===== src/rtl/dmem_arbiter.sv =====
`default_nettype none
// dmem_arbiter: fixed-priority two-port arbiter for a single-ported byte memory,
// with a starvation guard for port 1, one-cycle read tracking and range checking.
module dmem_arbiter #(
  parameter int MEM_BYTES    = 1024,
  parameter int STARVE_LIMIT = 4
) (
  input  logic        clk,
  input  logic        rst_n,
  input  logic        req0_i,
  input  logic        we0_i,
  input  logic [15:0] addr0_i,
  input  logic [15:0] wdata0_i,
  input  logic        req1_i,
  input  logic        we1_i,
  input  logic [15:0] addr1_i,
  input  logic [15:0] wdata1_i,
  output logic        gnt0_o,
  output logic        gnt1_o,
  output logic        rvalid0_o,
  output logic        rvalid1_o,
  output logic [15:0] rdata0_o,
  output logic [15:0] rdata1_o,
  output logic        err0_o,
  output logic        err1_o,
  output logic [15:0] mem_address_o,
  output logic [15:0] mem_write_data_o,
  output logic        mem_MemWrite_o,
  output logic        mem_MemRead_o,
  input  logic [15:0] mem_read_data_i
);

  localparam int              CW        = $clog2(STARVE_LIMIT + 1);
  localparam logic [CW-1:0]   LIMIT_C   = CW'(STARVE_LIMIT);
  localparam logic [15:0]     LAST_ADDR = 16'(MEM_BYTES - 2);

  logic [CW-1:0] starve_q, starve_d;
  logic          rd_pend_q, rd_pend_d;
  logic          rd_own_q, rd_own_d;
  logic          rd_bad_q, rd_bad_d;
  logic [1:0]    err_q, err_d;

  logic          gnt0, gnt1, any_gnt;
  logic          sel_we, in_range;
  logic [15:0]   sel_addr, sel_wdata;

  // Grants are forced low while reset is asserted, even though they are combinational.
  assign gnt1    = rst_n & req1_i & (~req0_i | (starve_q == LIMIT_C));
  assign gnt0    = rst_n & req0_i & ~gnt1;
  assign any_gnt = gnt0 | gnt1;
  assign gnt0_o  = gnt0;
  assign gnt1_o  = gnt1;

  always_comb begin
    sel_we    = 1'b0;
    sel_addr  = 16'h0000;
    sel_wdata = 16'h0000;
    if (gnt1) begin
      sel_we    = we1_i;
      sel_addr  = addr1_i;
      sel_wdata = wdata1_i;
    end else if (gnt0) begin
      sel_we    = we0_i;
      sel_addr  = addr0_i;
      sel_wdata = wdata0_i;
    end
  end

  assign in_range         = (sel_addr <= LAST_ADDR);
  assign mem_address_o    = sel_addr;
  assign mem_write_data_o = sel_wdata;
  assign mem_MemWrite_o   = any_gnt & sel_we & in_range;
  assign mem_MemRead_o    = any_gnt & ~sel_we & in_range;

  always_comb begin
    rd_pend_d = any_gnt & ~sel_we;
    rd_own_d  = gnt1;
    rd_bad_d  = ~in_range;
    err_d     = {gnt1 & ~in_range, gnt0 & ~in_range};
    starve_d  = starve_q;
    if (!req1_i || gnt1) begin
      starve_d = '0;
    end else if (starve_q != LIMIT_C) begin
      starve_d = starve_q + 1'b1;
    end
  end

  always_ff @(posedge clk or negedge rst_n) begin
    if (!rst_n) begin
      starve_q  <= '0;
      rd_pend_q <= 1'b0;
      rd_own_q  <= 1'b0;
      rd_bad_q  <= 1'b0;
      err_q     <= 2'b00;
    end else begin
      starve_q  <= starve_d;
      rd_pend_q <= rd_pend_d;
      rd_own_q  <= rd_own_d;
      rd_bad_q  <= rd_bad_d;
      err_q     <= err_d;
    end
  end

  // Out-of-range reads complete with zero data; memory was never strobed.
  assign rvalid0_o = rd_pend_q & ~rd_own_q;
  assign rvalid1_o = rd_pend_q & rd_own_q;
  assign rdata0_o  = (rvalid0_o && !rd_bad_q) ? mem_read_data_i : 16'h0000;
  assign rdata1_o  = (rvalid1_o && !rd_bad_q) ? mem_read_data_i : 16'h0000;
  assign err0_o    = err_q[0];
  assign err1_o    = err_q[1];

endmodule
`default_nettype wire


===== config.mk =====
export PLATFORM = ihp-sg13g2
export DESIGN_NAME = dmem_arbiter
export DESIGN_NICKNAME = d
export VERILOG_FILES = /design/src/rtl/dmem_arbiter.sv
export SDC_FILE = /design/constraint.sdc
export NUM_CORES = 1
export LEC_CHECK = 0
export ABC_CLOCK_PERIOD_IN_PS = 1980
export BUFFER_PORTS_ARGS = -buffer_cell sg13g2_buf_2
export CAP_MARGIN = 20
export CORE_UTILIZATION = 35
export CTS_CLUSTER_DIAMETER = 30
export DETAILED_ROUTE_END_ITERATION = 12
export PLACE_DENSITY_LB_ADDON = 0.1
export SLEW_MARGIN = 0
export SYNTH_ARGS = -nofsm -noshare
export SYNTH_HDL_FRONTEND = slang
export SYNTH_SLANG_ARGS = --single-unit

===== constraint.sdc =====
create_clock -name clk -period 1.98 [get_ports clk]
set_clock_uncertainty 0.2 [all_clocks]
set_input_delay 0.396 -clock clk [delete_from_list [all_inputs] [get_ports clk]]
set_output_delay 0.396 -clock clk [all_outputs]
set_load 0.01 [all_outputs]

# Yosys cells after proc, flatten, opt, wreduce, memory -nomap -nowiden
# Index checks and enable logic that the tools add are counted.
dict set report totals {
  reg_bits 8
  elab_cells 44
}
dict set report op_classes {
  add_sub_neg 1
  order_cmp 1
  eq_ne 2
  n_mux 10
  n_bitwise 19
  reduce_logical 6
}
# cell count
set op_table {}
lappend op_table {{16-bit two-way mux} 6}
lappend op_table {{16-bit by 10-bit less-or-equal comparator with 1-bit output (second input constant)} 1}
lappend op_table {{1-bit bitwise AND} 12}
lappend op_table {{3-bit two-way mux} 2}
lappend op_table {{1-bit inverter} 5}
lappend op_table {{3-bit by 1-bit adder with 3-bit output (second input constant)} 1}
lappend op_table {{3-bit == test (second input constant)} 1}
lappend op_table {{3-bit inequality test (second input constant)} 1}
lappend op_table {{1-bit logical AND} 2}
lappend op_table {{1-bit zero test} 2}
lappend op_table {{1-bit two-way mux} 2}
lappend op_table {{1-bit bitwise OR} 2}
lappend op_table {{2-bit nonzero test} 1}
lappend op_table {{1-bit logical OR} 1}

# Longest topological paths before layout
# Gate-level depths: netlist (run 1).
dict set report logic_depth {
  ltp_word 10
  mapped_depth 8
  mapped_depth_nobuf 7
}

# Least setup slack after synthesis (run 1)
# Ideal clock, no wire load.
dict set report synth_path {
  kind {input -> output}
  startpoint {in req1_i}
  endpoint {out mem_MemRead_o}
  t_arrival_ps 1308
  t_required_ps 1384
  path_slack_ps 76
  cell_stages 8
  n_path_buf 2
  path_cell_list {and2_1 -> buf_2 -> buf_8 -> and2_1 -> a22oi_1 -> nor4_1 -> nand4_1 -> and3_1}
}
dict set report synth_between {
  elab_chain_cells 9
}
# element line
set synth_lines {}
lappend synth_lines {{start: declaration} 14} ;# input logic req1_i,
lappend synth_lines {{1-bit bitwise AND (*) (2 in a row)} 48} ;# assign gnt1 = rst_n & req1_i & (~req0_i | (starve_q == LIMIT_C));
lappend synth_lines {{parallel branches: the longest is 6 deep, another holds 16-bit by 10-bit less-or-equal comparator with 1-bit output} -}
lappend synth_lines {{1-bit bitwise AND (*)} 73} ;# assign mem_MemRead_o = any_gnt & ~sel_we & in_range;
lappend synth_lines {{end: declaration} 29} ;# output logic mem_MemRead_o,
# Every way passes the cells marked *.

# Worst setup path in the final report (run 1)
dict set report layout_path {
  startpoint {reg starve_q[2]}
  endpoint {out mem_MemRead_o}
}
dict set report layout_between {
  elab_chain_cells 10
}
# element line
set layout_lines {}
lappend layout_lines {{start: declaration} 37} ;# logic [CW-1:0] starve_q, starve_d;
lappend layout_lines {{start signal: assignment} 96} ;# starve_q <= starve_d;
lappend layout_lines {{3-bit == test (*)} 48}
lappend layout_lines {{1-bit bitwise OR (*)} 48}
lappend layout_lines {{1-bit bitwise AND (*)} 48}
lappend layout_lines {{parallel branches: the longest is 6 deep, another holds 16-bit by 10-bit less-or-equal comparator with 1-bit output} -}
lappend layout_lines {{1-bit bitwise AND (*)} 73}
# Marked as above.

==> qor.yml, run 1 <==
status:
  status: "finished with violations"
  violations: "negative setup slack"
logic_synthesis:
  synth_compound_area_share_pct: 25.2
  synth-xor-area-share_pct: 1.49
  syn-num-nets: 271
  yosys.area_share.simple_pct: 36.1
  synth_mux_area_share_pct: 0
  synth_area_per_cell_sq_um: 10.6
  yosysUniqueCellTypes: 24
  yosys_register_bits: 8
  yosysSeqAreaShare_pct: 20.1
  syn-cell-area_sq_um: 1950
  yosysWarnings: 1
  postSynthCellCount: 185
  synth_comb_area_leader: "simple AND/OR/NAND/NOR gates"
power:
  peakVddDrop_uv: 1210
  p_comb_share_pct: 41.7
  internal_power_mw: 0.413
  pwr-share-clk_pct: 16.2
  p_sw_share_pct: 25.7
  p_seq_share_pct: 42.1
  p_sw_mw: 0.143
  p_leak_nw: 118
  powerDensity_nw_per_um2: 143
worst_setup_path:
  ff2ff_setup_slack_ns: 0.37
  reg2reg_depth: 10
  cp-start-kind: "flip-flop"
  rr_startpoint: "starve_q[2]"
  critPathSlowestCell: "dfrbpq_2"
  path_class: "flip-flop to output port"
  arrival_ns: 1.41
  endpoint_kind: "output port"
  path_cells: "buf_1, nor2b_2, a21oi_2, buf_4, a22oi_1, and4_1, and3_2, and3_1, buf_2"
  slowest_delay_ns: 0.19
  startpoint: "starve_q[2]"
  cp.required_ns: 1.38
  endpoint: "mem_MemRead_o"
  crit_path_max_fanout: 6
  r2r_end: "err_q[1]"
route:
  vias: 1845
  drtIter0Drc: 113
  drc: 0
  avgRoutedWirePerCell_um: 23.1
  wl_um: 8980
  vias_per_cell: 4.74
  firstDrtPassIters: 4
  antenna_left: 0
clock_tree:
  clockBufferDepth: 2
  clkLatencyLatePin_ns: 0.16
  cts_tree: "done"
  cts_buffers: 3
  cts.sinks: 8
  clkTransAtPathRegs_ns: 0.03
  cts-htree-levels: 1
  ctsHoldBuffers: 0
  root_buffer: "buf_4"
grt:
  grt_pass1_vias: 1937
  grt_max_degree: 9
  antenna_found_initial: 0
  grt_pass1_wl_um: 13100
  grt_use_total_pct: 9.82
  grt-ovfl-total: 0
timing:
  post-route-period-util_pct: 101
  worstMarginPinSlew_ns: 0.387
  slew_violations: 0
  fin_crit_ns: 2.00
  fin_tns_setup_ns: -0.0452
  setup_viol: 2
  slew_headroom_pct: 84.6
  rsz0062_at_grt: "true"
  setup_ws_ns: -0.0239
  finalHoldViolCount: 0
  fmaxAchievable_ghz: 0.499
  drv_fanout: 0
place:
  placed_cells_incl_taps: 378
  port_buffers: 157
  dpl-instance-area_sq_um: 3650
  hpwl_um: 7870
  place.gp.congestion: 0.592
final_layout:
  syn_to_final_growth_pct: 98.9
  fin_nets: 477
  finalNonFillerCells: 389
  post-route-util_pct: 72.7
  layout-drive-gt1-share_pct: 47.6
  mostFrequentLayoutCells: "buf_2, and2_1, buf_1"
  num_antenna_cells: 0
  design_area_sq_um: 3880
  layout_commonest_cell: "buf_2"
floorplanning:
  start_util_pct: 36.5
  rows: 19
  io_pins: 158
  die_area_sq_um: 12000
  die_h_um: 110
  core_sq_um: 5340
  tap_cells: 0
  die_x_um: 110
hold_path:
  hold_class: "flip-flop to flip-flop"
job:
  drv_cap: 0
==> timing repair <==
action,in CTS,in global routing
setup buffers,3,5
pin swaps,11,8
endpoints found under the hold margin,0,0
setup endpoints to repair,9,17
gates resized for setup,15,3
==> worst max-delay path: cells and delay by family, from the launching register on <==
kind / cells / cell delay [ns]
buffers and inverters: 3 / 0.26
AND/OR/NAND/NOR: 4 / 0.58
flip-flops: 1 / 0.19
AO/OA/AOI/OAI: 2 / 0.21
==> Yosys cell counts <==
cell | number | share of area, %
buf_4 | 1 | 0.74
nand4_1 | 4 | 2.2
nand3_1 | 1 | 0.46
nor3_1 | 3 | 1.4
a21oi_1 | 6 | 2.8
a221oi_1 | 1 | 0.74
a22oi_1 | 28 | 16
o21ai_1 | 10 | 4.6
or3_1 | 1 | 0.65
buf_8 | 2 | 2.4
buf_1 | 7 | 2.6
xnor2_1 | 2 | 1.5
inv_1 | 39 | 11
buf_2 | 1 | 0.46
a21oi_2 | 2 | 1.5
nor2_1 | 3 | 1.1
dfrbpq_1 | 8 | 20
nand2b_1 | 1 | 0.46
and3_1 | 3 | 2.0
nor4_1 | 1 | 0.56
and2_1 | 43 | 20
and4_1 | 1 | 0.74
nor2b_1 | 2 | 0.93
nand2_1 | 15 | 5.6
==> sequential cells by signal, summed over array words and instances (netlist names) <==
name       count
rd_bad_q       1
rd_own_q       1
rd_pend_q      1
err_q          2
starve_q       3
==> how the worst min path moves through the flow <==
stage | cells past startpoint | start | slack (ns) | endpoint
floorplan | 1 | starve_q[0] | 0.10 | starve_q[0]
finish | 1 | starve_q[0] | 0.16 | starve_q[0]
global route | 1 | starve_q[0] | 0.17 | starve_q[0]
global placement | 1 | starve_q[0] | 0.14 | starve_q[0]
CTS | 1 | starve_q[0] | 0.15 | starve_q[0]
detailed placement | 1 | starve_q[0] | 0.13 | starve_q[0]
==> power groups by stage <==
stage / clock (mW) / combinational [mW] / sequential, mW
detailed placement: 0 / 0.213 / 0.236
global route: 0.0988 / 0.253 / 0.235
floorplan: 0 / 0.0799 / 0.236
CTS: 0.0903 / 0.227 / 0.234
finish: 0.0899 / 0.232 / 0.234
global placement: 0 / 0.211 / 0.236
==> stage by stage <==
step	hold WS, ns	setup slack, ns	power [mW]
2_1_floorplan	0.103	0.0762	0.316
3_3_place_gp	0.136	-0.0429	0.446
3_5_place_dp	0.134	-0.0842	0.449
4_1_cts	0.154	-0.0157	0.552
5_1_grt	0.168	-0.121	0.587
6_report	0.156	-0.0239	0.556
==> routing by layer <==
layer	track usage (%)	part of all wire, %	vias up	wire, um
Metal1	-	-	1024	-
Metal2	22.9	50	786	4490
Metal3	17.0	49	35	4370
Metal4	0	1.3	0	113
Metal5	0	0	-	0
==> logic make-up after synthesis <==
logic type             Yosys count
AND/OR/NAND/NOR                 78
buffers and inverters           50
AO/OA/AOI/OAI                   47
flip-flops                       8
XOR/XNOR                         2
==> area by class of cell <==
type | instances | area, sq um
repair buffers | 212 | 1980
flip-flops and latches | 8 | 394
inverters | 39 | 214
fillers | 310 | 1460
multi-input cells | 127 | 1250
clock buffers | 3 | 43.5
(Power assumes the default switching activity.)
==> run 2, diff against run 1 <==
--- a/config.mk
+++ b/config.mk
@@ -11,7 +11,7 @@
 export CORE_UTILIZATION = 35
 export CTS_CLUSTER_DIAMETER = 30
 export DETAILED_ROUTE_END_ITERATION = 12
-export PLACE_DENSITY_LB_ADDON = 0.1
+export PLACE_DENSITY = 0.82
 export SLEW_MARGIN = 0
 export SYNTH_ARGS = -nofsm -noshare
 export SYNTH_HDL_FRONTEND = slang
==> run 2 against run 1 <==
Effect of this change:
- the run still ends with negative setup slack unresolved
- register-to-register slack worse by 0.03 ns
- clock-buffer cell count unchanged
- first-iteration DRC count is 27% lower
- global-route usage shrank 0.39 points
- sequential cell count unchanged
- maximum frequency down 1.3%
- non-clock buffer count decreased by 11
- sequential share of layout area up 0.42 points
- highest routed layer unchanged
==> qor.yml, run 2 (synthesis gave the netlist of run 1 again) <==
floorplanning:
  core_sq_um: 5340
  tap_cells: 0
  die_x_um: 110
  die_area_sq_um: 12000
  rows: 19
  start_util_pct: 36.5
  die_h_um: 110
  io_pins: 158
grt:
  grt-ovfl-total: 0
  grt_use_total_pct: 9.43
  grt_max_degree: 9
  grt_pass1_wl_um: 12900
  grt_pass1_vias: 1930
  antenna_found_initial: 0
final_layout:
  largest_reg_flops: 3
  largest_register: "starve_q"
  post-route-util_pct: 69.7
  num_antenna_cells: 0
  mostFrequentLayoutCells: "buf_2, and2_1, inv_1"
  fin_nets: 466
  layout_commonest_cell: "buf_2"
  syn_to_final_growth_pct: 90.9
  largestRegisters: "starve_q: 3 flops, err_q: 2 flops"
  layout-drive-gt1-share_pct: 47.9
  fillers: 287
worst_setup_path:
  cp_num_cells: 10
  rr_startpoint: "starve_q[1]"
  cp-start-kind: "primary input"
  arrival_ns: 1.43
  ff2ff_setup_slack_ns: 0.34
  crit_path_max_fanout: 5
  slowest_delay_ns: 0.18
  startpoint: "req0_i"
  cp.required_ns: 1.38
  endpoint_kind: "output port"
  path_cells: "buf_2, o21ai_1, buf_2, buf_1, buf_2, a22oi_1, and4_1, and3_1, and3_1, buf_2"
  crit_family: "simple AND/OR/NAND/NOR gates"
  critPathSlowestCell: "and4_1"
  reg2reg_depth: 10
  r2r_end: "err_q[1]"
  cp_num_buf_inv: 5
  path_class: "primary input to output port"
  critical_path.most_common_cell: "buf_2"
hold_path:
  hp-start: "starve_q[0]"
  hold_path_end: "starve_q[0]"
  hold_depth: 1
  hold_class: "flip-flop to flip-flop"
status:
  violations: "negative setup slack"
  status: "finished with violations"
power:
  powerDensity_nw_per_um2: 144
  p_leak_nw: 129
  peakVddDrop_uv: 942
clock_tree:
  clockBufferDepth: 2
  ctsHoldBuffers: 0
  cts-htree-levels: 1
  cts_tree: "done"
  clkLatencyLatePin_ns: 0.16
  clkTransAtPathRegs_ns: 0.03
  root_buffer: "buf_4"
  cts_buffers: 3
  cts.sinks: 8
route:
  avgRoutedWirePerCell_um: 22.8
  wirelength_metal2_um: 4330
  firstDrtPassIters: 4
  drc: 0
  antenna_left: 0
  vias: 1895
  wl_metal3_um: 4130
  wl_metal4_um: 175
  wl_um: 8630
  vias_per_cell: 5.01
  drtIter0Drc: 83
timing:
  fin_tns_setup_ns: -0.0987
  post-route-period-util_pct: 103
  slew_headroom_pct: 92.0
  worstMarginPinSlew_ns: 0.202
  fin_crit_ns: 2.03
  setup_viol: 2
  fmaxAchievable_ghz: 0.492
  finalHoldViolCount: 0
  setup_ws_ns: -0.0506
  rsz0062_at_grt: "true"
  drv_fanout: 0
  slew_violations: 0
place:
  hpwl_um: 7550
  place.gp.congestion: 0.602
  port_buffers: 157
  pre_cts_ws_ns: -0.112
job:
  drv_cap: 0
==> run 2: area by class of cell <==
type	count	area [sq um]	area share (%)
timing repair buffer	201	1830	49.0
clock buffer	3	43.5	1.17
multi-input combinational	127	1250	33.5
sequential	8	394	10.6
inverter	39	216	5.79
==> run 2: worst max-delay path by stage <==
stage / slack [ns] / end
after floorplan: 0.08 / mem_MemRead_o
after global placement: -0.06 / mem_MemWrite_o
after detailed placement: -0.11 / mem_MemWrite_o
after CTS: -0.02 / mem_MemRead_o
after global routing: -0.16 / mem_MemWrite_o
final: -0.05 / mem_MemWrite_o
==> run 2: worst reg2reg max path, stage delays in order, from the launching register on <==
cell      delay (ns)
dfrbpq_1        0.17
nand2b_1        0.09
o21ai_1         0.10
buf_2           0.12
buf_2           0.09
nand3_1         0.09
a221oi_1        0.18
nand4_1         0.21
buf_1           0.11
buf_1           0.08
a21oi_1         0.08
==> run 2: per-stage QoR <==
step / std cells / power, mW / instance area [sq um] / hold WS (ns)
after detailed placement: 367 / 0.443 / 3560 / 0.142
final: 378 / 0.537 / 3730 / 0.155
after global routing: 378 / 0.566 / 3730 / 0.168
after floorplan: 185 / 0.316 / 1950 / 0.103
after CTS: 376 / 0.535 / 3690 / 0.150
after global placement: 367 / 0.440 / 3560 / 0.134
==> run 2: power breakdown <==
group	switching, mW	internal [mW]
Sequential	0.00369	0.230
Combinational	0.102	0.115
Clock	0.0303	0.0552
Total	0.136	0.401
==> run 2: repair_timing <==
action                     4_1_cts  5_1_grt
resized for setup                9        6
setup endpoints to repair       19       29
setup buffers                    6        2
hold endpoints to repair         0        0
pin swaps                        9        4
==> run 2: metal layers <==
layer / vias to the layer above / part of all wire [%] / GRT usage (%)
Metal3: 46 / 48 / 16.0
Metal1: 997 / - / -
Metal5: - / 0 / 0
Metal2: 852 / 50 / 22.6
Metal4: 0 / 2.0 / 0
==> run 3, diff against run 2 <==
--- a/config.mk
+++ b/config.mk
@@ -6,12 +6,15 @@
 export NUM_CORES = 1
 export LEC_CHECK = 0
 export ABC_CLOCK_PERIOD_IN_PS = 1980
-export BUFFER_PORTS_ARGS = -buffer_cell sg13g2_buf_2
+export BUFFER_PORTS_ARGS = -buffer_cell sg13g2_buf_4
 export CAP_MARGIN = 20
-export CORE_UTILIZATION = 35
+export CELL_PAD_IN_SITES_DETAIL_PLACEMENT = 1
+export CELL_PAD_IN_SITES_GLOBAL_PLACEMENT = 2
+export CORE_UTILIZATION = 15
 export CTS_CLUSTER_DIAMETER = 30
 export DETAILED_ROUTE_END_ITERATION = 12
-export PLACE_DENSITY = 0.82
+export PLACE_DENSITY_LB_ADDON = 0.1
+export SETUP_SLACK_MARGIN = 0.5
 export SLEW_MARGIN = 0
 export SYNTH_ARGS = -nofsm -noshare
 export SYNTH_HDL_FRONTEND = slang
==> run 3 against run 2 <==
Effect of this change:
- the run still ends with negative setup slack unresolved
- final cell count rose by 6.9%
- maximum frequency is 0.47% lower
- via count increased by 1.6%
- clock power is 7.0% higher
- utilization shrank 22 points
- non-clock buffer count is 26 higher
- critical path type unchanged
==> qor.yml, run 3 (synthesis gave the netlist of run 1 again) <==
status:
  status: "finished with violations"
  violations: "negative setup slack"
floorplanning:
  die_area_sq_um: 22200
  tap_cells: 0
  core_sq_um: 12500
  io_pins: 158
  start_util_pct: 15.7
  rows: 29
  die_x_um: 149
  die_h_um: 149
clock_tree:
  clkTransAtPathRegs_ns: 0.03
  clockBufferDepth: 2
  root_buffer: "buf_4"
  cts_tree: "done"
  cts.sinks: 8
  cts-htree-levels: 1
  cts_buffers: 3
  clkLatencyLatePin_ns: 0.16
final_layout:
  mostFrequentLayoutCells: "buf_4, buf_8, and2_1"
  fin_nets: 492
  fillers: 876
  design_area_sq_um: 5900
  num_antenna_cells: 0
  post-route-util_pct: 47.3
  layout_commonest_cell: "buf_4"
  largestRegisters: "starve_q: 3 flops, err_q: 2 flops"
  largest_register: "starve_q"
  seq_area_sq_um: 397
  multiInputGateArea_sq_um: 1290
  largest_reg_flops: 3
  layout-drive-gt1-share_pct: 56.2
  syn_to_final_growth_pct: 202
route:
  vias: 1926
  drc: 0
  wl_um: 11100
  firstDrtPassIters: 4
  drtIter0Drc: 46
  avgRoutedWirePerCell_um: 27.5
  antenna_left: 0
  vias_per_cell: 4.77
power:
  p_sw_mw: 0.169
  power.total_mw: 0.719
  internal_power_mw: 0.549
  p_leak_nw: 461
  pwr-share-clk_pct: 12.7
  p_sw_share_pct: 23.6
  p_comb_share_pct: 54.5
  powerDensity_nw_per_um2: 122
  peakVddDrop_uv: 2070
  p_seq_share_pct: 32.8
hold_path:
  hp-start: "starve_q[2]"
  hold_class: "flip-flop to flip-flop"
worst_setup_path:
  critPathSlowestCell: "and4_1"
  path_cells: "buf_16, nor2b_2, a21oi_2, buf_4, a22oi_1, and4_1, and3_1, and3_1, buf_4"
  cp-start-kind: "primary input"
  endpoint_kind: "output port"
  crit_path_max_fanout: 4
  arrival_ns: 1.44
  rr_startpoint: "starve_q[1]"
  cp.required_ns: 1.38
  path_class: "primary input to output port"
  slowest_delay_ns: 0.20
  startpoint: "req1_i"
grt:
  top_usage_layer: "Metal2"
  grt_pass1_wl_um: 15900
  use_metal4_pct: 0
  metal3_usage_pct: 10.1
  grt_use_total_pct: 6.43
  antenna_found_initial: 0
  grt-ovfl-total: 0
  grt_max_degree: 9
  grt_pass1_vias: 2163
  use_metal2_pct: 16.3
place:
  port_buffers: 157
  hpwl_um: 9600
  dpl-instance-area_sq_um: 4550
  place.gp.congestion: 0.573
timing:
  fin_crit_ns: 2.04
  rsz0062_at_grt: "true"
  worstMarginPinSlew_ns: 0.177
  setup_viol: 2
  drv_fanout: 0
  fin_tns_setup_ns: -0.118
  setup_ws_ns: -0.0601
  post-route-period-util_pct: 103
  slew_violations: 0
  finalHoldViolCount: 0
  fmaxAchievable_ghz: 0.490
  slew_headroom_pct: 92.9
job:
  drv_cap: 0
==> run 3: path summary, 6_finish.rpt <==
kind / endpoint / slack, ns / depth (start not counted)
setup / recovery: mem_MemRead_o / -0.06 / 9
hold / removal: starve_q[2] / 0.16 / 3
setup reg to reg: err_q[1] / 0.33 / 11
hold reg to reg: starve_q[2] / 0.16 / 3
max in group asynchronous: err_q[1] / 1.00 / 3
min in group asynchronous: starve_q[2] / 0.35 / 2
==> run 3: layer usage <==
metal,vias up,routed length [um]
Metal1,1061,-
Metal2,862,6240
Metal3,3,4870
Metal4,0,14
Metal5,-,0
==> run 3: worst max-delay path, delay by kind of cell <==
kind,cells,cell delay [ns]
simple gates,4,0.60
buf+inv,3,0.24
compound gates,2,0.21
==> run 3: through the flow <==
| stage | cells | hold slack (ns) | setup WS, ns |
|---|---|---|---|
| 2_1_floorplan | 185 | 0.103 | 0.133 |
| 3_3_place_gp | 379 | 0.154 | -0.113 |
| 3_5_place_dp | 379 | 0.166 | -0.132 |
| 4_1_cts | 392 | 0.170 | -0.114 |
| 5_1_grt | 404 | 0.189 | -0.174 |
| 6_report | 404 | 0.164 | -0.0601 |
==> run 3: final cells by class <==
class | instances | share of cell area, %
Sequential cell | 8 | 6.73
Timing Repair Buffer | 227 | 66.5
Clock buffer | 3 | 0.738
Multi-Input combinational cell | 127 | 21.8
Inverter | 39 | 4.21
==> run 3: timing repair <==
action / in CTS / in global routing
setup buffers: 10 / 12
setup endpoints to repair: 71 / 70
hold buffers: 0 / 0
pin swaps: 27 / 33
resized for setup: 56 / 89
==> run 3: power groups by stage <==
stage                     Combinational [mW]  Sequential [mW]  Clock, mW
after floorplan                       0.0827            0.236          0
after global placement                 0.284            0.235          0
after detailed placement               0.285            0.235          0
after CTS                              0.308            0.235     0.0936
after global routing                   0.420            0.236      0.102
final                                  0.392            0.236     0.0915
